This run uses the ASAP7 PDK with modified .lib files. The gates' delay, capacitance and power values were changed, so the results differ from those of the original ASAP7. The other PDK files (.lef, .gds, wire RC) are unchanged.

File: src/rtl/mc_ctrl_pkg.sv
// mc_ctrl_pkg: shared types and encodings for the multi-cycle MIPS controller.
//   - FSM state encoding (also exported on the debug state port)
//   - opcode / funct constants for the supported instruction subset
//   - datapath select encodings (npcsel, RegDst, MemtoReg, EXTop, ALUctr)
//   - instruction-class type produced by mc_decode
//   - alu_ctl(): ALU operand/operation selects for a given instruction class
package mc_ctrl_pkg;

  typedef enum logic [2:0] {
    FETCH  = 3'd0,
    DECODE = 3'd1,
    EXEC   = 3'd2,
    MEM    = 3'd3,
    WB     = 3'd4
  } state_t;

  localparam logic [5:0] OP_RTYPE = 6'h00;
  localparam logic [5:0] OP_J     = 6'h02;
  localparam logic [5:0] OP_JAL   = 6'h03;
  localparam logic [5:0] OP_BEQ   = 6'h04;
  localparam logic [5:0] OP_ORI   = 6'h0D;
  localparam logic [5:0] OP_LUI   = 6'h0F;
  localparam logic [5:0] OP_LW    = 6'h23;
  localparam logic [5:0] OP_SW    = 6'h2B;

  localparam logic [5:0] FN_JR    = 6'h08;
  localparam logic [5:0] FN_ADDU  = 6'h21;
  localparam logic [5:0] FN_SUBU  = 6'h23;

  localparam logic [1:0] NPC_PC4  = 2'b00;
  localparam logic [1:0] NPC_BEQ  = 2'b01;
  localparam logic [1:0] NPC_JUMP = 2'b10;
  localparam logic [1:0] NPC_RS   = 2'b11;

  localparam logic [1:0] DST_RT   = 2'b00;
  localparam logic [1:0] DST_RD   = 2'b01;
  localparam logic [1:0] DST_RA   = 2'b10;

  localparam logic [1:0] WBSRC_ALU = 2'b00;
  localparam logic [1:0] WBSRC_DM  = 2'b01;
  localparam logic [1:0] WBSRC_PC4 = 2'b10;

  localparam logic [1:0] EXT_ZERO = 2'b00;
  localparam logic [1:0] EXT_SIGN = 2'b01;
  localparam logic [1:0] EXT_LUI  = 2'b10;

  localparam logic [1:0] ALU_ADD  = 2'b00;
  localparam logic [1:0] ALU_SUB  = 2'b01;
  localparam logic [1:0] ALU_OR   = 2'b10;

  typedef enum logic [3:0] {
    RTYPE_ALU, ORI, LUI, LW, SW, BEQ, J, JAL, JR, NOP, ILLEGAL
  } iclass_t;

  typedef struct packed {
    logic [1:0] aluctr;
    logic       alusrc;
    logic [1:0] extop;
  } alu_ctl_t;

  function automatic alu_ctl_t alu_ctl(input iclass_t ic, input logic is_sub);
    alu_ctl_t c;
    c = '0;
    case (ic)
      RTYPE_ALU: c.aluctr = is_sub ? ALU_SUB : ALU_ADD;
      ORI:       begin c.aluctr = ALU_OR;  c.alusrc = 1'b1; c.extop = EXT_ZERO; end
      LUI:       begin c.aluctr = ALU_OR;  c.alusrc = 1'b1; c.extop = EXT_LUI;  end
      LW, SW:    begin c.aluctr = ALU_ADD; c.alusrc = 1'b1; c.extop = EXT_SIGN; end
      BEQ:       c.aluctr = ALU_SUB;
      default:   ;
    endcase
    return c;
  endfunction

endpackage

File: src/rtl/mc_ctrl_decode.sv
// mc_decode: combinational instruction classifier.
//   instr  in  32  instruction word (stable from DECODE onward)
//   iclass out     instruction class; anything unsupported maps to ILLEGAL
module mc_decode
  import mc_ctrl_pkg::*;
(
  input  logic [31:0] instr,
  output iclass_t     iclass
);

  logic [5:0] op;
  logic [5:0] fn;

  assign op = instr[31:26];
  assign fn = instr[5:0];

  always_comb begin
    iclass = ILLEGAL;
    if (instr == 32'd0) begin
      iclass = NOP;
    end else begin
      case (op)
        OP_RTYPE: begin
          case (fn)
            FN_ADDU, FN_SUBU: iclass = RTYPE_ALU;
            FN_JR:            iclass = JR;
            default:          iclass = ILLEGAL;
          endcase
        end
        OP_ORI:  iclass = ORI;
        OP_LUI:  iclass = LUI;
        OP_LW:   iclass = LW;
        OP_SW:   iclass = SW;
        OP_BEQ:  iclass = BEQ;
        OP_J:    iclass = J;
        OP_JAL:  iclass = JAL;
        default: iclass = ILLEGAL;
      endcase
    end
  end

endmodule

File: src/rtl/mc_ctrl.sv
// mc_ctrl: multi-cycle FETCH/DECODE/EXEC/MEM/WB controller for the MIPS datapath.
// Ports:
//   clk, reset (async, active low), instr[31:0], zero, mem_ready
//   pc_we, ir_we, npcsel[1:0], RegDst[1:0], ALUSrc, MemtoReg[1:0], MemWrite,
//   RegWrite, EXTop[1:0], ALUctr[1:0], state[2:0], illegal, mem_timeout
//   cyc_cnt[31:0], ret_cnt[31:0] only when MC_PERF_CNT_EN is defined.
// Parameter MEM_WAIT_MAX (>= 1): MEM cycles waited for mem_ready before timing out.
//
// state  | meaning
// FETCH  | load IR (ir_we)
// DECODE | classify; finish nop/illegal/j/jr
// EXEC   | ALU op; finish beq
// MEM    | wait for mem_ready; finish sw or time out
// WB     | register write; finish ALU ops, lw, jal
module mc_ctrl
  import mc_ctrl_pkg::*;
#(
  parameter int MEM_WAIT_MAX = 15
) (
  input  logic        clk,
  input  logic        reset,
  input  logic [31:0] instr,
  input  logic        zero,
  input  logic        mem_ready,
  output logic        pc_we,
  output logic        ir_we,
  output logic [1:0]  npcsel,
  output logic [1:0]  RegDst,
  output logic        ALUSrc,
  output logic [1:0]  MemtoReg,
  output logic        MemWrite,
  output logic        RegWrite,
  output logic [1:0]  EXTop,
  output logic [1:0]  ALUctr,
  output logic [2:0]  state,
  output logic        illegal,
  output logic        mem_timeout
`ifdef MC_PERF_CNT_EN
  ,
  output logic [31:0] cyc_cnt,
  output logic [31:0] ret_cnt
`endif
);

  localparam int CW = $clog2(MEM_WAIT_MAX + 1);

  state_t   st;
  logic [CW-1:0] wait_cnt;
  iclass_t  ic;
  logic     is_sub;
  logic     mem_expired;
  alu_ctl_t actl;

  // Branch resolution is done in the datapath (npcsel=01 uses zero there).
  logic unused_zero;
  assign unused_zero = zero;

  mc_decode u_decode (
    .instr  (instr),
    .iclass (ic)
  );

  assign is_sub      = (instr[5:0] == FN_SUBU);
  assign mem_expired = (wait_cnt == CW'(MEM_WAIT_MAX));
  assign actl        = alu_ctl(ic, is_sub);
  assign state       = st;

  always_ff @(posedge clk or negedge reset) begin
    if (!reset) begin
      st       <= FETCH;
      wait_cnt <= '0;
    end else begin
      case (st)
        FETCH:  st <= DECODE;
        DECODE: begin
          case (ic)
            NOP, ILLEGAL, J, JR: st <= FETCH;
            JAL:                 st <= WB;
            default:             st <= EXEC;
          endcase
        end
        EXEC: begin
          case (ic)
            LW, SW:              st <= MEM;
            RTYPE_ALU, ORI, LUI: st <= WB;
            default:             st <= FETCH;
          endcase
        end
        MEM: begin
          // mem_ready wins over an expiring counter in the same cycle
          if (mem_ready) begin
            wait_cnt <= '0;
            st       <= (ic == LW) ? WB : FETCH;
          end else if (mem_expired) begin
            wait_cnt <= '0;
            st       <= FETCH;
          end else begin
            wait_cnt <= wait_cnt + 1'b1;
          end
        end
        WB:      st <= FETCH;
        default: st <= FETCH;
      endcase
    end
  end

  // Moore decode of state + instruction; MemWrite/pc_we in MEM follow mem_ready
  // directly so the store strobe lands in the handshake cycle.
  always_comb begin
    pc_we       = 1'b0;
    ir_we       = 1'b0;
    npcsel      = NPC_PC4;
    RegDst      = DST_RT;
    ALUSrc      = 1'b0;
    MemtoReg    = WBSRC_ALU;
    MemWrite    = 1'b0;
    RegWrite    = 1'b0;
    EXTop       = EXT_ZERO;
    ALUctr      = ALU_ADD;
    illegal     = 1'b0;
    mem_timeout = 1'b0;
    case (st)
      // gated by reset so nothing loads while reset is held
      FETCH: ir_we = reset;
      DECODE: begin
        case (ic)
          NOP:     pc_we = 1'b1;
          ILLEGAL: begin pc_we = 1'b1; illegal = 1'b1; end
          J:       begin pc_we = 1'b1; npcsel = NPC_JUMP; end
          JR:      begin pc_we = 1'b1; npcsel = NPC_RS; end
          default: ;
        endcase
      end
      EXEC: begin
        ALUctr = actl.aluctr;
        ALUSrc = actl.alusrc;
        EXTop  = actl.extop;
        if (ic == BEQ) begin
          pc_we  = 1'b1;
          npcsel = NPC_BEQ;
        end
      end
      MEM: begin
        ALUctr = actl.aluctr;
        ALUSrc = actl.alusrc;
        EXTop  = actl.extop;
        if (mem_ready) begin
          MemWrite = (ic == SW);
          pc_we    = (ic == SW);
        end else if (mem_expired) begin
          mem_timeout = 1'b1;
          pc_we       = 1'b1;
        end
      end
      WB: begin
        RegWrite = 1'b1;
        pc_we    = 1'b1;
        case (ic)
          RTYPE_ALU, ORI, LUI: begin
            ALUctr = actl.aluctr;
            ALUSrc = actl.alusrc;
            EXTop  = actl.extop;
            RegDst = (ic == RTYPE_ALU) ? DST_RD : DST_RT;
          end
          LW:  MemtoReg = WBSRC_DM;
          JAL: begin
            RegDst   = DST_RA;
            MemtoReg = WBSRC_PC4;
            npcsel   = NPC_JUMP;
          end
          default: ;
        endcase
      end
      default: ;
    endcase
  end

`ifdef MC_PERF_CNT_EN
  always_ff @(posedge clk or negedge reset) begin
    if (!reset) begin
      cyc_cnt <= '0;
      ret_cnt <= '0;
    end else begin
      cyc_cnt <= cyc_cnt + 32'd1;
      if (pc_we) ret_cnt <= ret_cnt + 32'd1;
    end
  end
`endif

endmodule
File: config.mk
export PLATFORM = asap7
export DESIGN_NAME = mc_ctrl
export DESIGN_NICKNAME = d
export VERILOG_FILES = /design/src/rtl/mc_ctrl_pkg.sv /design/src/rtl/mc_ctrl_decode.sv /design/src/rtl/mc_ctrl.sv
export SDC_FILE = /design/constraint.sdc
export NUM_CORES = 1
export LEC_CHECK = 0
export ABC_CLOCK_PERIOD_IN_PS = 250
export BC_NLDM_LIB_FILES = /design/modified/asap7sc7p5t_AO_RVT_FF_nldm_211120.lib /design/modified/asap7sc7p5t_INVBUF_RVT_FF_nldm_220122.lib /design/modified/asap7sc7p5t_OA_RVT_FF_nldm_211120.lib /design/modified/asap7sc7p5t_SIMPLE_RVT_FF_nldm_211120.lib /design/modified/asap7sc7p5t_SEQ_RVT_FF_nldm_220123.lib
export BUFFER_PORTS_ARGS = -buffer_cell BUFx4_ASAP7_75t_R
export CORE_UTILIZATION = 44
export CORNER = BC
export CTS_CLUSTER_DIAMETER = 30
export DETAILED_ROUTE_END_ITERATION = 7
export PLACE_DENSITY = 0.77
export SLEW_MARGIN = 20
export SYNTH_ARGS = -nofsm -noshare
export SYNTH_HDL_FRONTEND = slang
export SYNTH_HIERARCHICAL = 1
export SYNTH_MINIMUM_KEEP_SIZE = 0
export SYNTH_SLANG_ARGS = --single-unit
File: constraint.sdc
# times in ps, capacitances in fF
create_clock -name clk -period 250 [get_ports clk]
set_input_delay 12.5 -clock clk [delete_from_list [all_inputs] [get_ports clk]]
set_output_delay 12.5 -clock clk [all_outputs]
set_load 2 [all_outputs]
File: asap7_excerpts/config.mk
# From asap7/config.mk (excerpt)
# A value set with ?= is a default, which the design's own settings replace.
export DONT_USE_CELLS          = *x1p*_ASAP7* *xp*_ASAP7*
export DONT_USE_CELLS          += SDF* ICG*
export PLACE_DENSITY ?= 0.60
export MIN_ROUTING_LAYER       ?= M2
export MIN_CLK_ROUTING_LAYER   ?= M4
export MAX_ROUTING_LAYER       ?= M7
File: asap7_excerpts/tech.lef
# From asap7/lef/asap7_tech_1x_201209.lef (excerpt)
LAYER M2
  TYPE ROUTING ;
  DIRECTION HORIZONTAL ;
  WIDTH 0.018 ;
  PITCH 0.045 0.036 ;
END M2
LAYER M3
  TYPE ROUTING ;
  DIRECTION VERTICAL ;
  PITCH 0.036 ;
  WIDTH 0.018 ;
END M3
LAYER M4
  TYPE ROUTING ;
  DIRECTION HORIZONTAL ;
  PITCH 0.048 ;
  WIDTH 0.024 ;
END M4
LAYER M5
  TYPE ROUTING ;
  DIRECTION VERTICAL ;
  PITCH 0.048 ;
  WIDTH 0.024 ;
END M5
LAYER M6
  TYPE ROUTING ;
  DIRECTION HORIZONTAL ;
  PITCH 0.064 ;
  WIDTH 0.032 ;
END M6
LAYER M7
  TYPE ROUTING ;
  DIRECTION VERTICAL ;
  PITCH 0.064 ;
  WIDTH 0.032 ;
  TYPE ROUTING ;
  DIRECTION VERTICAL ;
END M7
# From asap7/lef/asap7sc7p5t_28_R_1x_220121a.lef (excerpt)
SITE asap7sc7p5t
  CLASS CORE ;
  SIZE 0.054 BY 0.270 ;
END asap7sc7p5t
File: asap7_excerpts/setRC.tcl
# From asap7/setRC.tcl (excerpt)
# Resistance in kohm and capacitance in fF, per um of wire. Final timing uses extracted values instead.
set_layer_rc -layer M2 -resistance 4.62311E-02 -capacitance 1.84542E-01
set_layer_rc -layer M3 -resistance 3.63251E-02 -capacitance 1.53955E-01
set_layer_rc -layer M4 -resistance 2.03083E-02 -capacitance 1.89434E-01
set_layer_rc -layer M5 -resistance 1.93005E-02 -capacitance 1.71593E-01
set_layer_rc -layer M6 -resistance 1.18619E-02 -capacitance 1.76146E-01
set_layer_rc -layer M7 -resistance 1.25311E-02 -capacitance 1.47030E-01
set_wire_rc -signal -resistance 3.23151E-02 -capacitance 1.73323E-01
set_wire_rc -clock -resistance 5.13971E-02 -capacitance 1.44549E-01
File: asap7_excerpts/modified/cells.lib
/* Modified .lib (not the original ASAP7 values) */
/* Excerpt of the modified library that the flow read. It holds, for a selection of cell families,
   the type with the most instances after synthesis of run 1. Some cells of the worst setup path
   after layout of run 1 are included. Some of that path's arcs have their delay table, with only
   the index points near the path's slews and loads. Where several tables fit an arc's edges, the
   slowest sets its delay; tables that set no delay on this path are left out. Further tables are
   examples, with their first few index points only. All files have the units and conditions of the
   first. Everything else is left out. */
/* /design/modified/asap7sc7p5t_AO_RVT_FF_nldm_211120.lib (modified) */
library (asap7sc7p5t_AO_RVT_FF_nldm_211120) {
  delay_model : table_lookup;
  capacitive_load_unit (1,ff);
  leakage_power_unit : "1pW";
  time_unit : "1ps";
  voltage_unit : "1V";
  nom_voltage : 0.77;
  lu_table_template (delay_template_7x7_x1) {
    variable_1 : input_net_transition;
    variable_2 : total_output_net_capacitance;
  }
  cell (AO21x1_ASAP7_75t_R) {
    area : 0.08748;
    leakage_power () {
      value : 68.8927;
    }
    pin (Y) {
      direction : output;
      function : "(A1 * A2) + (B)";
      timing () {
        related_pin : "A1";
        timing_sense : positive_unate;
        timing_type : combinational;
        cell_rise (delay_template_7x7_x1) {
          index_1 ("5, 10");
          index_2 ("0.72, 1.44, 2.88");
          values ( \
            "14.8897, 17.6365, 22.5565", \
            "15.9499, 18.7012, 23.6146" \
          );
        }
      }
    }
    pin (A1) {
      direction : input;
      capacitance : 0.589008;
    }
    pin (A2) {
      direction : input;
      capacitance : 0.602464;
    }
    pin (B) {
      direction : input;
      capacitance : 0.60274;
    }
  }
}
/* /design/modified/asap7sc7p5t_INVBUF_RVT_FF_nldm_220122.lib (modified) */
library (asap7sc7p5t_INVBUF_RVT_FF_nldm_211120) {
  lu_table_template (delay_template_7x7_x1) {
    variable_1 : input_net_transition;
    variable_2 : total_output_net_capacitance;
  }
  cell (BUFx2_ASAP7_75t_R) {
    area : 0.0729;
    leakage_power () {
      value : 100.025;
    }
    pin (Y) {
      direction : output;
      function : "A";
    }
    pin (A) {
      direction : input;
      capacitance : 0.467404;
    }
  }
  cell (BUFx6f_ASAP7_75t_R) {
    area : 0.1458;
    pin (Y) {
      direction : output;
      function : "A";
      timing () {
        related_pin : "A";
        timing_sense : positive_unate;
        timing_type : combinational;
        cell_rise (delay_template_7x7_x1) {
          index_1 ("10, 20");
          index_2 ("2.88, 5.76");
          values ( \
            "11.9899, 13.5786", \
            "14.373, 15.9801" \
          );
        }
        cell_fall (delay_template_7x7_x1) {
          index_1 ("5, 10, 20, 40");
          index_2 ("2.88, 5.76, 11.52");
          values ( \
            "10.9624, 12.4954, 15.0717", \
            "12.5632, 14.0851, 16.6803", \
            "15.4542, 16.9996, 19.5473", \
            "19.6034, 21.2346, 23.9004" \
          );
        }
      }
    }
    pin (A) {
      direction : input;
      capacitance : 1.07986;
    }
  }
  cell (INVx1_ASAP7_75t_R) {
    area : 0.04374;
    leakage_power () {
      value : 22.179;
    }
    pin (Y) {
      direction : output;
      function : "!A";
      timing () {
        related_pin : "A";
        timing_sense : negative_unate;
        timing_type : combinational;
        cell_rise (delay_template_7x7_x1) {
          index_1 ("5, 10, 20");
          index_2 ("0.72, 1.44");
          values ( \
            "7.31025, 10.0899", \
            "9.39056, 12.4568", \
            "12.3346, 16.4075" \
          );
        }
      }
    }
    pin (A) {
      direction : input;
      capacitance : 0.711065;
    }
  }
}
/* /design/modified/asap7sc7p5t_OA_RVT_FF_nldm_211120.lib (modified) */
library (asap7sc7p5t_OA_RVT_FF_nldm_211120) {
  lu_table_template (delay_template_7x7_x1) {
    variable_1 : input_net_transition;
    variable_2 : total_output_net_capacitance;
  }
  cell (OA21x2_ASAP7_75t_R) {
    area : 0.10206;
    leakage_power () {
      value : 106.554;
    }
    pin (Y) {
      direction : output;
      function : "(A1 * B) + (A2 * B)";
      timing () {
        related_pin : "B";
        timing_sense : positive_unate;
        timing_type : combinational;
        when : "(A1 * !A2)";
        cell_rise (delay_template_7x7_x1) {
          index_1 ("5, 10, 20");
          index_2 ("1.44, 2.88");
          values ( \
            "18.1671, 21.0241", \
            "19.1953, 22.0506", \
            "21.2034, 24.0546" \
          );
        }
      }
    }
    pin (A1) {
      direction : input;
      capacitance : 0.60599;
    }
    pin (A2) {
      direction : input;
      capacitance : 0.63552;
    }
    pin (B) {
      direction : input;
      capacitance : 0.623595;
    }
  }
}
/* /design/modified/asap7sc7p5t_SIMPLE_RVT_FF_nldm_211120.lib (modified) */
library (asap7sc7p5t_SIMPLE_RVT_FF_nldm_250407) {
  lu_table_template (delay_template_7x7) {
    variable_1 : input_net_transition;
    variable_2 : total_output_net_capacitance;
  }
  power_lut_template (power_template_7x7) {
    variable_1 : input_transition_time;
    variable_2 : total_output_net_capacitance;
  }
  cell (AND2x2_ASAP7_75t_R) {
    area : 0.08748;
    cell_leakage_power : 101.442;
    leakage_power () {
      value : 101.442;
    }
    pin (Y) {
      direction : output;
      function : "(A * B)";
      timing () {
        related_pin : "A";
        timing_sense : positive_unate;
        timing_type : combinational;
        cell_rise (delay_template_7x7) {
          index_1 ("10, 20");
          index_2 ("1.44, 2.88, 5.76");
          values ( \
            "16.8894, 19.5978, 24.2681", \
            "18.7754, 21.4982, 26.1823" \
          );
        }
      }
    }
    pin (A) {
      direction : input;
      capacitance : 0.599459;
    }
    pin (B) {
      direction : input;
      capacitance : 0.611632;
    }
  }
  cell (NAND2x1_ASAP7_75t_R) {
    area : 0.08748;
    cell_leakage_power : 62.0694;
    leakage_power () {
      value : 62.0694;
    }
    pin (Y) {
      direction : output;
      function : "(!A) + (!B)";
      timing () {
        related_pin : "A";
        timing_sense : negative_unate;
        timing_type : combinational;
        cell_rise (delay_template_7x7) {
          index_1 ("5, 10, 20");
          index_2 ("0.72, 1.44");
          values ( \
            "11.71, 14.7334", \
            "14.1849, 17.2264", \
            "18.5644, 22.1833" \
          );
        }
      }
    }
    pin (A) {
      direction : input;
      capacitance : 1.10056;
    }
    pin (B) {
      direction : input;
      capacitance : 1.10216;
    }
  }
  cell (NOR2x1_ASAP7_75t_R) {
    area : 0.08748;
    cell_leakage_power : 40.3682;
    leakage_power () {
      value : 40.3682;
    }
    pin (Y) {
      direction : output;
      function : "(!A * !B)";
      timing () {
        related_pin : "A";
        timing_sense : negative_unate;
        timing_type : combinational;
        cell_rise (delay_template_7x7) {
          index_1 ("5, 10, 20");
          index_2 ("0.72, 1.44, 2.88");
          values ( \
            "6.79579, 8.68784, 12.3885", \
            "8.01646, 9.9689, 13.688", \
            "9.58907, 11.9169, 16.0495" \
          );
        }
      }
      internal_power () {
        related_pin : "B";
        rise_power (power_template_7x7) {
          index_1 ("5, 10, 20");
          index_2 ("0.72, 1.44");
          values ( \
            "0.524499, 0.536621", \
            "0.511023, 0.521075", \
            "0.508641, 0.513742" \
          );
        }
      }
    }
    pin (A) {
      direction : input;
      capacitance : 1.27464;
    }
    pin (B) {
      direction : input;
      capacitance : 1.2919;
    }
  }
  cell (OR4x1_ASAP7_75t_R) {
    area : 0.10206;
    cell_leakage_power : 58.0466;
    leakage_power () {
      value : 58.0466;
    }
    pin (Y) {
      direction : output;
      function : "(A) + (B) + (C) + (D)";
      timing () {
        related_pin : "A";
        timing_sense : positive_unate;
        timing_type : combinational;
        cell_fall (delay_template_7x7) {
          index_1 ("10, 20, 40");
          index_2 ("0.72, 1.44, 2.88");
          values ( \
            "25.024, 28.1907, 33.3593", \
            "27.9992, 31.1505, 36.3138", \
            "33.3643, 36.6267, 41.8828" \
          );
        }
      }
      internal_power () {
        related_pin : "D";
        rise_power (power_template_7x7) {
          index_1 ("5, 10, 20");
          index_2 ("0.72, 1.44, 2.88");
          values ( \
            "0.231093, 0.238617, 0.245488", \
            "0.229091, 0.23674, 0.243064", \
            "0.226535, 0.231891, 0.238188" \
          );
        }
      }
    }
    pin (A) {
      direction : input;
      capacitance : 0.689777;
    }
    pin (B) {
      direction : input;
      capacitance : 0.644327;
    }
    pin (C) {
      direction : input;
      capacitance : 0.642951;
    }
    pin (D) {
      direction : input;
      capacitance : 0.661965;
    }
  }
  cell (OR5x1_ASAP7_75t_R) {
    area : 0.11664;
    pin (Y) {
      direction : output;
      function : "(A) + (B) + (C) + (D) + (E)";
      timing () {
        related_pin : "A";
        timing_sense : positive_unate;
        timing_type : combinational;
        cell_fall (delay_template_7x7) {
          index_1 ("10, 20");
          index_2 ("0.72, 1.44, 2.88");
          values ( \
            "28.4022, 31.9022, 37.568", \
            "31.1629, 34.6621, 40.3158" \
          );
        }
      }
    }
    pin (A) {
      direction : input;
      capacitance : 0.595707;
    }
    pin (B) {
      direction : input;
      capacitance : 0.548602;
    }
    pin (C) {
      direction : input;
      capacitance : 0.546498;
    }
    pin (D) {
      direction : input;
      capacitance : 0.546924;
    }
    pin (E) {
      direction : input;
      capacitance : 0.589731;
    }
  }
  cell (TIEHIx1_ASAP7_75t_R) {
    area : 0.04374;
    cell_leakage_power : 0.544853;
    leakage_power () {
      value : 0.544853;
    }
    pin (H) {
      direction : output;
      function : "1";
    }
  }
  cell (XNOR2x2_ASAP7_75t_R) {
    area : 0.16038;
    cell_leakage_power : 208.393;
    leakage_power () {
      value : 208.393;
    }
    pin (Y) {
      direction : output;
      function : "(A * B) + (!A * !B)";
    }
    pin (A) {
      direction : input;
      capacitance : 0.941549;
    }
    pin (B) {
      direction : input;
      capacitance : 0.882476;
    }
  }
  cell (XOR2x2_ASAP7_75t_R) {
    area : 0.16038;
    pin (Y) {
      direction : output;
      function : "(A * !B) + (!A * B)";
      timing () {
        related_pin : "B";
        timing_sense : non_unate;
        timing_type : combinational;
        cell_rise (delay_template_7x7) {
          index_1 ("5, 10");
          index_2 ("1.44, 2.88, 5.76");
          values ( \
            "38.0101, 42.1992, 49.3678", \
            "40.6274, 44.8285, 51.979" \
          );
        }
      }
    }
    pin (A) {
      direction : input;
      capacitance : 0.866369;
    }
    pin (B) {
      direction : input;
      capacitance : 0.941114;
    }
  }
}
/* /design/modified/asap7sc7p5t_SEQ_RVT_FF_nldm_220123.lib (modified) */
library (asap7sc7p5t_SEQ_RVT_FF_nldm_220123) {
  lu_table_template (delay_template_7x7) {
    variable_1 : input_net_transition;
    variable_2 : total_output_net_capacitance;
  }
  power_lut_template (passive_power_template_7x1) {
    variable_1 : input_transition_time;
  }
  cell (DFFASRHQNx1_ASAP7_75t_R) {
    area : 0.37908;
    leakage_power () {
      value : 148.723;
    }
    pin (QN) {
      direction : output;
      function : "IQN";
      timing () {
        related_pin : "CLK";
        timing_sense : non_unate;
        timing_type : rising_edge;
        cell_rise (delay_template_7x7) {
          index_1 ("5, 10");
          index_2 ("0.72, 1.44, 2.88");
          values ( \
            "32.8801, 36.0235, 41.2118", \
            "34.2285, 37.3809, 42.5717" \
          );
        }
      }
    }
    pin (CLK) {
      direction : input;
      capacitance : 0.452837;
      internal_power () {
        when : "(!D * !RESETN * !SETN * !QN)";
        rise_power (passive_power_template_7x1) {
          index_1 ("5, 10, 20");
          values ( \
            "0.28098, 0.276914, 0.272976" \
          );
        }
      }
    }
    pin (D) {
      direction : input;
      capacitance : 0.561086;
    }
    pin (RESETN) {
      direction : input;
      capacitance : 0.722618;
    }
    pin (SETN) {
      direction : input;
      capacitance : 1.04801;
    }
    ff (IQN,IQNN) {
      clear : "!SETN";
      clocked_on : "CLK";
      next_state : "!D";
      preset : "!RESETN";
    }
  }
}
# results with the modified .lib
======== Use of the excerpt's cells after synthesis of run 1 ========
cells by type
  library cell      count  area of all instances (µm²)
  NOR2x1            13     1.137
  INVx1             12     0.525
  OR4x1             11     1.123
  AND2x2            11     0.962
  OA21x2            10     1.021
  AO21x1            9      0.787
  DFFASRHQNx1       7      2.654
  BUFx2             5      0.364
  NAND2x1           4      0.350
  BUFx6f            3      0.437
  XNOR2x2           1      0.160
  XOR2x2            1      0.160
  OR5x1             1      0.117
  TIEHIx1           1      0.044
  other types (21)  54     6.153
  total             143    15.994

======== Slew, load and delay along the final worst setup path of run 1 ========
Loads are pin plus wire capacitance. Wire resistance can move a delay away from a plain table lookup.
launch
  kind .................................... input-to-output
  input arrival ........................... 12.5 ps
arc by arc
  library cell  arc     transitions   wire delay to the input (ps)  input transition (ps)  fanout  load (fF)  arc delay (ps)  output arrival (ps)
  BUFx6f        A -> Y  fall -> fall  0.1                           0.2                    1       0.70       8.3             20.8
  OR4x1         D -> Y  fall -> fall  0.0                           3.7                    1       0.73       27.8            48.7
  OR5x1         A -> Y  fall -> fall  0.1                           10.8                   1       0.76       28.8            77.6
  OR4x1         A -> Y  fall -> fall  0.1                           12.5                   1       0.89       26.5            104.1
  OR4x1         A -> Y  fall -> fall  0.1                           11.8                   2       2.16       31.2            135.4
  OA21x2        B -> Y  fall -> fall  0.2                           19.6                   4       5.30       24.8            160.4
  BUFx6f        A -> Y  fall -> fall  0.5                           20.6                   3       4.19       16.2            177.1
  XOR2x2        B -> Y  fall -> rise  0.1                           7.0                    1       0.75       37.0            214.3
  AND2x2        A -> Y  rise -> rise  0.1                           11.0                   2       1.36       16.9            231.3
  OA21x2        B -> Y  rise -> rise  0.1                           8.8                    1       1.23       18.5            249.8
  BUFx6f        A -> Y  rise -> rise  0.1                           10.1                   1       2.36       11.7            261.6
end of the path
  arrival time ............................ 261.9 ps
  data required time ...................... 237.5 ps
  slack ................................... -24.4 ps

# results with the modified .lib
==> results.cfg, run 1 <==
[worst_hold_path]
hp-class = primary input to asynchronous set/reset pin

[critical_path]
worstPathMaxFanout = 4
critPathArrivalTime_ps = 262
slowest_delay_ps = 37
cp-start-kind = primary input
cp_data_required_time_ps = 238
crit_buf_inv = 3
cpMaxStageDelayCell = XOR2x2
worstPathCellList = BUFx6f -> OR4x1 -> OR5x1 -> OR4x1 -> OR4x1 -> OA21x2 -> BUFx6f -> XOR2x2 -> AND2x2 -> OA21x2 -> BUFx6f
worstSetupEndpointType = primary output
worstSetupPathType = primary input to primary output
critical_path.top_delay_family = simple AND/OR/NAND/NOR gates

[pwr]
finalPower_mw = 0.310
peakVddDrop_mv = 4.91
power_density_nw_per_um2 = 11800
p_leak_nw = 20.5

[sta]
maxSlewViolCount = 0
final-setup-viol-count = 12
slew-limit-headroom_pct = 79.6
max_freq_mhz = 3640
finalHoldViolCount = 0
whs_ps = 10.8
finClkSkew_ps = 1.15
rsz0062_at_grt = yes
fin_ws_ps = -24.4
fin_crit_sh_pct = 110
tightestPinTransition_ps = 65.2
fin_crit_ps = 274
tns_ps = -163

[synth]
synth_cell_type_count = 35
synth_simple_gate_area_share_pct = 41.5
syn-instance-count = 143
synth_comb_area_leader = simple AND/OR/NAND/NOR gates
synth-compound-area-share_pct = 22.6
synth.yosys.seq_area_share_pct = 16.6
yosys.area.top_type = DFFASRHQNx1
synth_area_sq_um = 16.0
yosys_warnings = 33
ys_seq_elements = 7
synthTopCellsByArea = DFFASRHQNx1 (17%), NOR2x1 (7.1%), OR4x1 (7.0%)
synthXorXnorAreaFrac_pct = 2.01
synth_top_area_share_pct = 16.6
yosys.area_share.adder_pct = 0
synthArstFlopShare_pct = 100
synth.avg_cell_area_sq_um = 0.112
synthFlopType = DFFASRHQNx1

[floorplanning]
die_w_microns = 8.03
core_sq_um = 35.6
dieHeight_microns = 8.03
start_util_pct = 44.9
ios = 56
dieArea_sq_um = 64.5
rows = 22

[clocking]
htreeDepth = 1
path_clk_slew_ps = 9
cts.sinks = 7
cts_tree = done
cts_root_buffer = BUFx2
clock_latency_ps = 25
numCtsBuffers = 3
clock_path_buffers = 2

[routing]
drt_first_pass_iters = 2
top_layer_used = M5
vias = 1636
wl_m3_microns = 214
via_per_inst = 5.93
drc_errors = 0
wl_m2_microns = 142
wl_per_cell_microns = 1.52
drtIter0Drc = 31
drt_wl_total_microns = 420
m4_length_microns = 54
final_antenna_net_count = 0

[placement]
post-place-cells = 262
hpwl_microns = 365
place_ws_ps = -45.7
gp_congestion = 0.557
port_buffers = 54
dpl_cell_area_sq_um = 24.1

[run_status]
violations = negative setup slack
status = finished, violations left

[layout]
fin_area_sq_um = 26.3
finalNetCount = 269
most-common-layout-cells = BUFx4 (33), BUFx3 (31), BUFx6f (17)
final_common_cell = BUFx4
synthToLayoutAreaGrowth_pct = 64.4
diodes = 0
stdcell_count = 276
drive_above_1_share_pct = 59.9
final_util_pct = 73.8

[grt]
grt_usage_pct = 8.09
grt_overflow = 0
grt_max_degree = 10
grt_first_pass_wirelength_microns = 701
grt_pass1_vias = 1630

[run]
max-cap-violations = 0
worst paths after layout:
path	startpoint	slack, ps	to	cells past startpoint
max	instr[9]	-24	ALUctr[1]	11
min	reset	11	state[1]	3
max reg2reg	state[2]	83	wait_cnt[3]	4
min reg2reg	wait_cnt[2]	44	wait_cnt[2]	1
max in group asynchronous	reset	228	wait_cnt[1]	3
min in group clk	mem_ready	12	state[2]	2
cells in the mapped netlist (4+ instances only):
cell type	number
BUFx2	5
NAND2x1	4
OR3x1	6
OA21x2	10
OR4x1	11
AND3x1	11
AND4x1	7
NOR2x1	13
DFFASRHQNx1	7
AO21x1	9
AND2x2	11
INVx1	12
sequential cells by signal, summed over array words and instances (netlist names):
register and count:
wait_cnt 4, state 3
layer usage:
metal / vias up / global-route usage, %
M1: 683 / -
M2: 842 / 15.5
M3: 100 / 17.4
M4: 11 / 4.85
M5: 0 / 1.39
M6: 0 / 0
M7: - / 0
worst min-delay path, stage by stage:
cell and delay [ps]:
BUFx2 9, BUFx4 15, BUFx2 17
logic make-up (layout without fill, tap and decap cells):
family / Yosys count / count (layout)
other: 1 / 7
buffers and inverters: 30 / 113
AOI/OAI and AO/OA: 33 / 33
and+or+nand+nor: 70 / 70
xor gates and xnor gates: 2 / 2
DFF: 7 / 7
power by group:
part / switching, mW / internal, mW / leakage [nW]
Combinational: 0.0766 / 0.118 / 19.7
Clock: 0.0134 / 0.0237 / 0.200
Sequential: 0.0311 / 0.0464 / 0.588
layout make-up:
type	count	area, sq um
fillers	188	9.32
repair buffers	94	9.99
well taps	44	1.28
tie cells	7	0.306
inverters	15	0.904
clock buffers	4	0.292
flip-flops and latches	7	2.65
multi-input cells	105	10.9
what timing repair did:
| action | in CTS | in global routing |
|---|---|---|
| hold buffers | 2 | 0 |
| gates cloned | 0 | 0 |
| endpoints found under the setup margin | 17 | 17 |
| setup buffers | 6 | 4 |
| resized for setup | 31 | 9 |
| hold endpoints to repair | 7 | 0 |
| pin swaps | 21 | 10 |
Power figures use the tool's default switching activity.
==> run 2, diff against run 1 <==
--- a/config.mk
+++ b/config.mk
@@ -8,10 +8,12 @@
 export ABC_CLOCK_PERIOD_IN_PS = 250
 export BC_NLDM_LIB_FILES = /design/modified/asap7sc7p5t_AO_RVT_FF_nldm_211120.lib /design/modified/asap7sc7p5t_INVBUF_RVT_FF_nldm_220122.lib /design/modified/asap7sc7p5t_OA_RVT_FF_nldm_211120.lib /design/modified/asap7sc7p5t_SIMPLE_RVT_FF_nldm_211120.lib /design/modified/asap7sc7p5t_SEQ_RVT_FF_nldm_220123.lib
 export BUFFER_PORTS_ARGS = -buffer_cell BUFx4_ASAP7_75t_R
+export CORE_ASPECT_RATIO = 1.25
 export CORE_UTILIZATION = 44
 export CORNER = BC
 export CTS_CLUSTER_DIAMETER = 30
 export DETAILED_ROUTE_END_ITERATION = 7
+export GPL_ROUTABILITY_DRIVEN = 1
 export PLACE_DENSITY = 0.77
 export SLEW_MARGIN = 20
 export SYNTH_ARGS = -nofsm -noshare
# results with the modified .lib
==> run 2 against run 1 <==
  * The flow still finishes with violations (negative setup slack)
  * Critical endpoint is now pc_we
  * Hold slack better by 0.64 ps
  * Cell count down 0.36%
  * Global-route usage down 0.071 points
  * Critical path depth up 1
  * Fmax up 0.34%
  * Sequential share of layout area up 0.15 points
  * Largest power group unchanged
  * Final area down 1.4%
  * Combinational power about the same
==> results.cfg, run 2 (synthesis gave the netlist of run 1 again) <==
[critical_path]
r2r-end = wait_cnt[3]
cpMaxStageDelayCell = OR4x1
cp_data_required_time_ps = 238
path_common_cell = OR4x1
slowest_delay_ps = 32
worstSetupPathType = primary input to primary output
worstPathCellList = BUFx6f -> OR4x1 -> OR5x1 -> OR4x1 -> OR4x1 -> OA21x2 -> BUFx3 -> NOR2x2 -> BUFx3 -> AND4x2 -> OR4x2 -> BUFx6f
crit_buf_inv = 4
r2r-start = state[2]
worstPathMaxFanout = 6
critical_path.top_delay_family = simple AND/OR/NAND/NOR gates
r2r_cells = 4
worstSetupEndpointType = primary output
setup.reg_to_reg.worst_slack_ps = 84
cp-start-kind = primary input
critPathArrivalTime_ps = 261

[clocking]
htreeDepth = 1
path_clk_slew_ps = 9
numCtsBuffers = 3
cts_tree = done
clock_path_buffers = 2
clock_latency_ps = 25
cts_root_buffer = BUFx2
cts.sinks = 7

[layout]
finalNetCount = 264
diodes = 0
fin_area_sq_um = 25.9
largest_register_ffs = 4
seq_area_sq_um = 2.65
most-common-layout-cells = BUFx4 (33), BUFx3 (30), BUFx6f (15)
multi_input_area_sq_um = 11.0
final_common_cell = BUFx4
drive_above_1_share_pct = 59.5
synthToLayoutAreaGrowth_pct = 62.0
regMostFlops = wait_cnt
fillCellCount = 199

[pwr]
power_density_nw_per_um2 = 12000
finalPower_mw = 0.312
peakVddDrop_mv = 6.88
p_leak_nw = 19.7

[grt]
grt_max_degree = 10
grt_pass1_vias = 1725
grt_usage_pct = 8.02
grt_overflow = 0
grt_first_pass_wirelength_microns = 674

[floorplanning]
dieArea_sq_um = 64.6
die_w_microns = 7.39
ios = 56
core_sq_um = 34.6
start_util_pct = 46.2
dieHeight_microns = 8.74
rows = 24

[run_status]
status = finished, violations left
violations = negative setup slack

[sta]
fin_crit_sh_pct = 109
finClkSkew_ps = 0.938
finalHoldViolCount = 0
fin_crit_ps = 273
tightestPinTransition_ps = 67.8
tns_ps = -187
rsz0062_at_grt = yes
fin_ws_ps = -23.5
max_freq_mhz = 3660
final-setup-viol-count = 14
maxSlewViolCount = 0
slew-limit-headroom_pct = 78.8

[placement]
gp_congestion = 0.564
port_buffers = 54
hpwl_microns = 348
dpl_cell_area_sq_um = 23.9

[routing]
drtIter0Drc = 24
via_per_inst = 5.96
drc_errors = 0
final_antenna_net_count = 0
drt_wl_total_microns = 414
wl_per_cell_microns = 1.51
vias = 1639
drt_first_pass_iters = 4

[worst_hold_path]
hp-class = primary input to asynchronous set/reset pin

[run]
max-cap-violations = 0
==> run 2: worst reg2reg max path, stage delays in order, from the launching register on <==
cell and delay (ps):
DFFASRHQNx1 64, INVx8 14, OR4x2 43, OAI21x1 14, OA21x2 19
==> run 2: layer usage <==
metal	track usage, %	vias up	routed length, microns	part of all wire, %
M1	-	673	-	-
M2	12.6	823	114	28
M3	17.6	93	216	52
M4	3.17	50	35	8.5
M5	5.32	0	47	11
M6	0	0	0	0
M7	0	-	0	0
==> run 2: final cells by class <==
| class | count | share of cell area [%] |
|---|---|---|
| Inverter | 15 | 3.49 |
| Tap cell | 48 | 5.40 |
| Clock buffer | 4 | 1.13 |
| Multi-Input combinational cell | 105 | 42.4 |
| Sequential cell | 7 | 10.2 |
| Tie cell | 7 | 1.18 |
| Timing Repair Buffer | 89 | 36.2 |
==> run 2: worst max path at each step <==
stage | start | to | slack, ps | cells past startpoint
finish | instr[9] | pc_we | -23 | 12
global placement | instr[14] | state[0] | -43 | 12
global route | instr[9] | pc_we | -29 | 12
detailed placement | instr[14] | state[1] | -44 | 12
CTS | instr[9] | pc_we | -27 | 10
floorplan | instr[31] | pc_we | -13 | 10
==> run 2: stage by stage <==
step | util, % | cells | hold slack, ps | setup slack [ps]
2_1_floorplan | - | 149 | -2.54 | -12.9
3_3_place_gp | 69.1 | 263 | 15.5 | -42.7
3_5_place_dp | 69.1 | 263 | 16.1 | -44.5
4_1_cts | 74.1 | 273 | 11.3 | -27.1
5_1_grt | 74.8 | 275 | 10.6 | -28.8
6_report | 74.8 | 275 | 11.4 | -23.5
==> run 2: what timing repair did <==
| action | 4_1_cts | 5_1_grt |
|---|---|---|
| resized for setup | 39 | 1 |
| cloned | 0 | 0 |
| endpoints found under the setup margin | 16 | 16 |
| hold buffers | 2 | 0 |
| hold endpoints to repair | 7 | 0 |
| pin swaps | 21 | 6 |
| setup buffers | 6 | 2 |
==> run 2: where the power goes <==
| part | internal (mW) | switching [mW] | total [mW] | leakage [nW] |
|---|---|---|---|---|
| Combinational | 0.120 | 0.0762 | 0.196 | 18.9 |
| Sequential | 0.0464 | 0.0319 | 0.0783 | 0.588 |
| Clock | 0.0238 | 0.0136 | 0.0373 | 0.200 |
| Total | 0.190 | 0.122 | 0.312 | 19.7 |
==> run 3, diff against run 2 <==
--- a/config.mk
+++ b/config.mk
@@ -21,3 +21,4 @@
 export SYNTH_HIERARCHICAL = 1
 export SYNTH_MINIMUM_KEEP_SIZE = 0
 export SYNTH_SLANG_ARGS = --single-unit
+export TNS_END_PERCENT = 50
# results with the modified .lib
==> run 3 against run 2 <==
  * The run still ends with negative setup slack unresolved
  * Non-clock buffer count decreased by 1
  * Combinational power decreased by 5%
  * Final area decreased by 1.6%
  * Die area unchanged
  * Global-route usage decreased by 0.47 points
  * First-iteration DRC count increased by 13%
  * Critical path depth decreased by 1
==> results.cfg, run 3 (synthesis gave the netlist of run 1 again) <==
[critical_path]
critPathArrivalTime_ps = 261
cp_data_required_time_ps = 238
r2r-start = state[2]
cp-start-kind = primary input
setup.reg_to_reg.worst_slack_ps = 83
worstPathMaxFanout = 4
worstSetupPathType = primary input to primary output
crit_end = ALUctr[1]
worstSetupEndpointType = primary output
r2r-end = wait_cnt[1]
r2r_cells = 4
crit_start = instr[9]

[floorplanning]
start_util_pct = 46.2
core_sq_um = 34.6
dieHeight_microns = 8.74
ios = 56
die_w_microns = 7.39
dieArea_sq_um = 64.6
rows = 24

[pwr]
power_density_nw_per_um2 = 11800
intPower_mw = 0.183
peakVddDrop_mv = 6.27
switching_share_pct = 39.3
power.share.clock_pct = 12.4
p_sw_mw = 0.118
finalPower_mw = 0.302
combPwrFrac_pct = 61.7
p_leak_nw = 19.2
p_seq_share_pct = 25.9

[run_status]
violations = negative setup slack
status = finished, violations left

[clocking]
path_clk_slew_ps = 9
cts_root_buffer = BUFx2
htreeDepth = 1
clock_path_buffers = 2
clock_latency_ps = 25
cts_tree = done
numCtsBuffers = 3
cts.sinks = 7

[routing]
wl_per_cell_microns = 1.41
via_per_inst = 5.76
drt_first_pass_iters = 3
drc_errors = 0
drtIter0Drc = 27
vias = 1579
final_antenna_net_count = 0
drt_wl_total_microns = 385

[grt]
grt_usage_pct = 7.55
grt_pass1_vias = 1593
grt_overflow = 0
grt_max_degree = 10
grt_first_pass_wirelength_microns = 640

[layout]
drive_above_1_share_pct = 58.4
stdcell_count = 274
final_util_pct = 73.6
diodes = 0
finalNetCount = 263
regMostFlops = wait_cnt
synthToLayoutAreaGrowth_pct = 59.3
final_common_cell = BUFx4
most-common-layout-cells = BUFx4 (39), BUFx3 (28), NOR2x1 (12), BUFx6f (12)
largest_register_ffs = 4

[placement]
hpwl_microns = 347
port_buffers = 54
post-place-cells = 265
gp_congestion = 0.529

[sta]
tns_ps = -179
fin_ws_ps = -23.9
finClkSkew_ps = 1.17
finalHoldViolCount = 0
maxSlewViolCount = 0
final-setup-viol-count = 15
fin_crit_ps = 274
whs_ps = 10.8
max_freq_mhz = 3650
rsz0062_at_grt = yes
slew-limit-headroom_pct = 79.2
tightestPinTransition_ps = 66.6
fin_crit_sh_pct = 110

[worst_hold_path]
hp-class = primary input to asynchronous set/reset pin

[run]
max-cap-violations = 0
==> run 3: metal layers <==
| layer | GRT usage [%] | vias up | wire, microns |
|---|---|---|---|
| M6 | 0 | 0 | 0 |
| M5 | 4.23 | 0 | 42 |
| M1 | - | 671 | - |
| M3 | 15.7 | 94 | 191 |
| M7 | 0 | - | 0 |
| M4 | 2.63 | 37 | 36 |
| M2 | 14.1 | 777 | 115 |
==> run 3: layout make-up <==
type                       count  area (sq um)
sequential                     7          2.65
tap                           48          1.40
fill                         209          9.16
clock buffer                   4         0.292
tie                            7         0.306
timing repair buffer          88          9.14
inverter                      15         0.889
multi-input combinational    105          10.8
==> run 3: repair_timing <==
| action | CTS | global route |
|---|---|---|
| endpoints found under the setup margin | 16 | 16 |
| hold buffers | 2 | 0 |
| pin swaps | 17 | 4 |
| endpoints found under the hold margin | 7 | 0 |
| resized for setup | 24 | 1 |
| setup buffers | 3 | 0 |
==> run 3: power groups by stage <==
| stage | Sequential (mW) | Combinational (mW) | Clock, mW |
|---|---|---|---|
| after detailed placement | 0.0785 | 0.181 | 0 |
| after global routing | 0.0796 | 0.193 | 0.0400 |
| after floorplan | 0.0550 | 0.155 | 0 |
| after CTS | 0.0778 | 0.186 | 0.0371 |
| after global placement | 0.0772 | 0.179 | 0 |
| final | 0.0782 | 0.186 | 0.0373 |
==> run 3: how the worst min path moves through the flow <==
stage                from           to  slack (ps)  depth (start not counted)
finish              reset     state[0]          11                          3
global placement    reset  wait_cnt[3]          16                          1
detailed placement  reset  wait_cnt[3]          16                          1
floorplan           reset     state[0]          -3                          0
global route        reset  wait_cnt[1]          10                          3
CTS                 reset  wait_cnt[3]          11                          3
==> run 3: worst max-delay path, cell delays in order <==
cell	delay, ps
BUFx6f	8
OR4x1	27
OR5x1	29
OR4x1	27
OR4x1	31
OA21x2	24
BUFx6f	17
XOR2x2	37
AND2x2	17
OA21x2	18
BUFx6f	11
==> run 3: per-stage QoR <==
stage / instance area (sq um) / worst slack [ps]
after CTS: 25.4 / -27.9
after detailed placement: 24.2 / -47.5
after global routing: 25.5 / -31.2
after global placement: 24.2 / -45.1
after floorplan: 16.8 / -13.0
final: 25.5 / -23.9
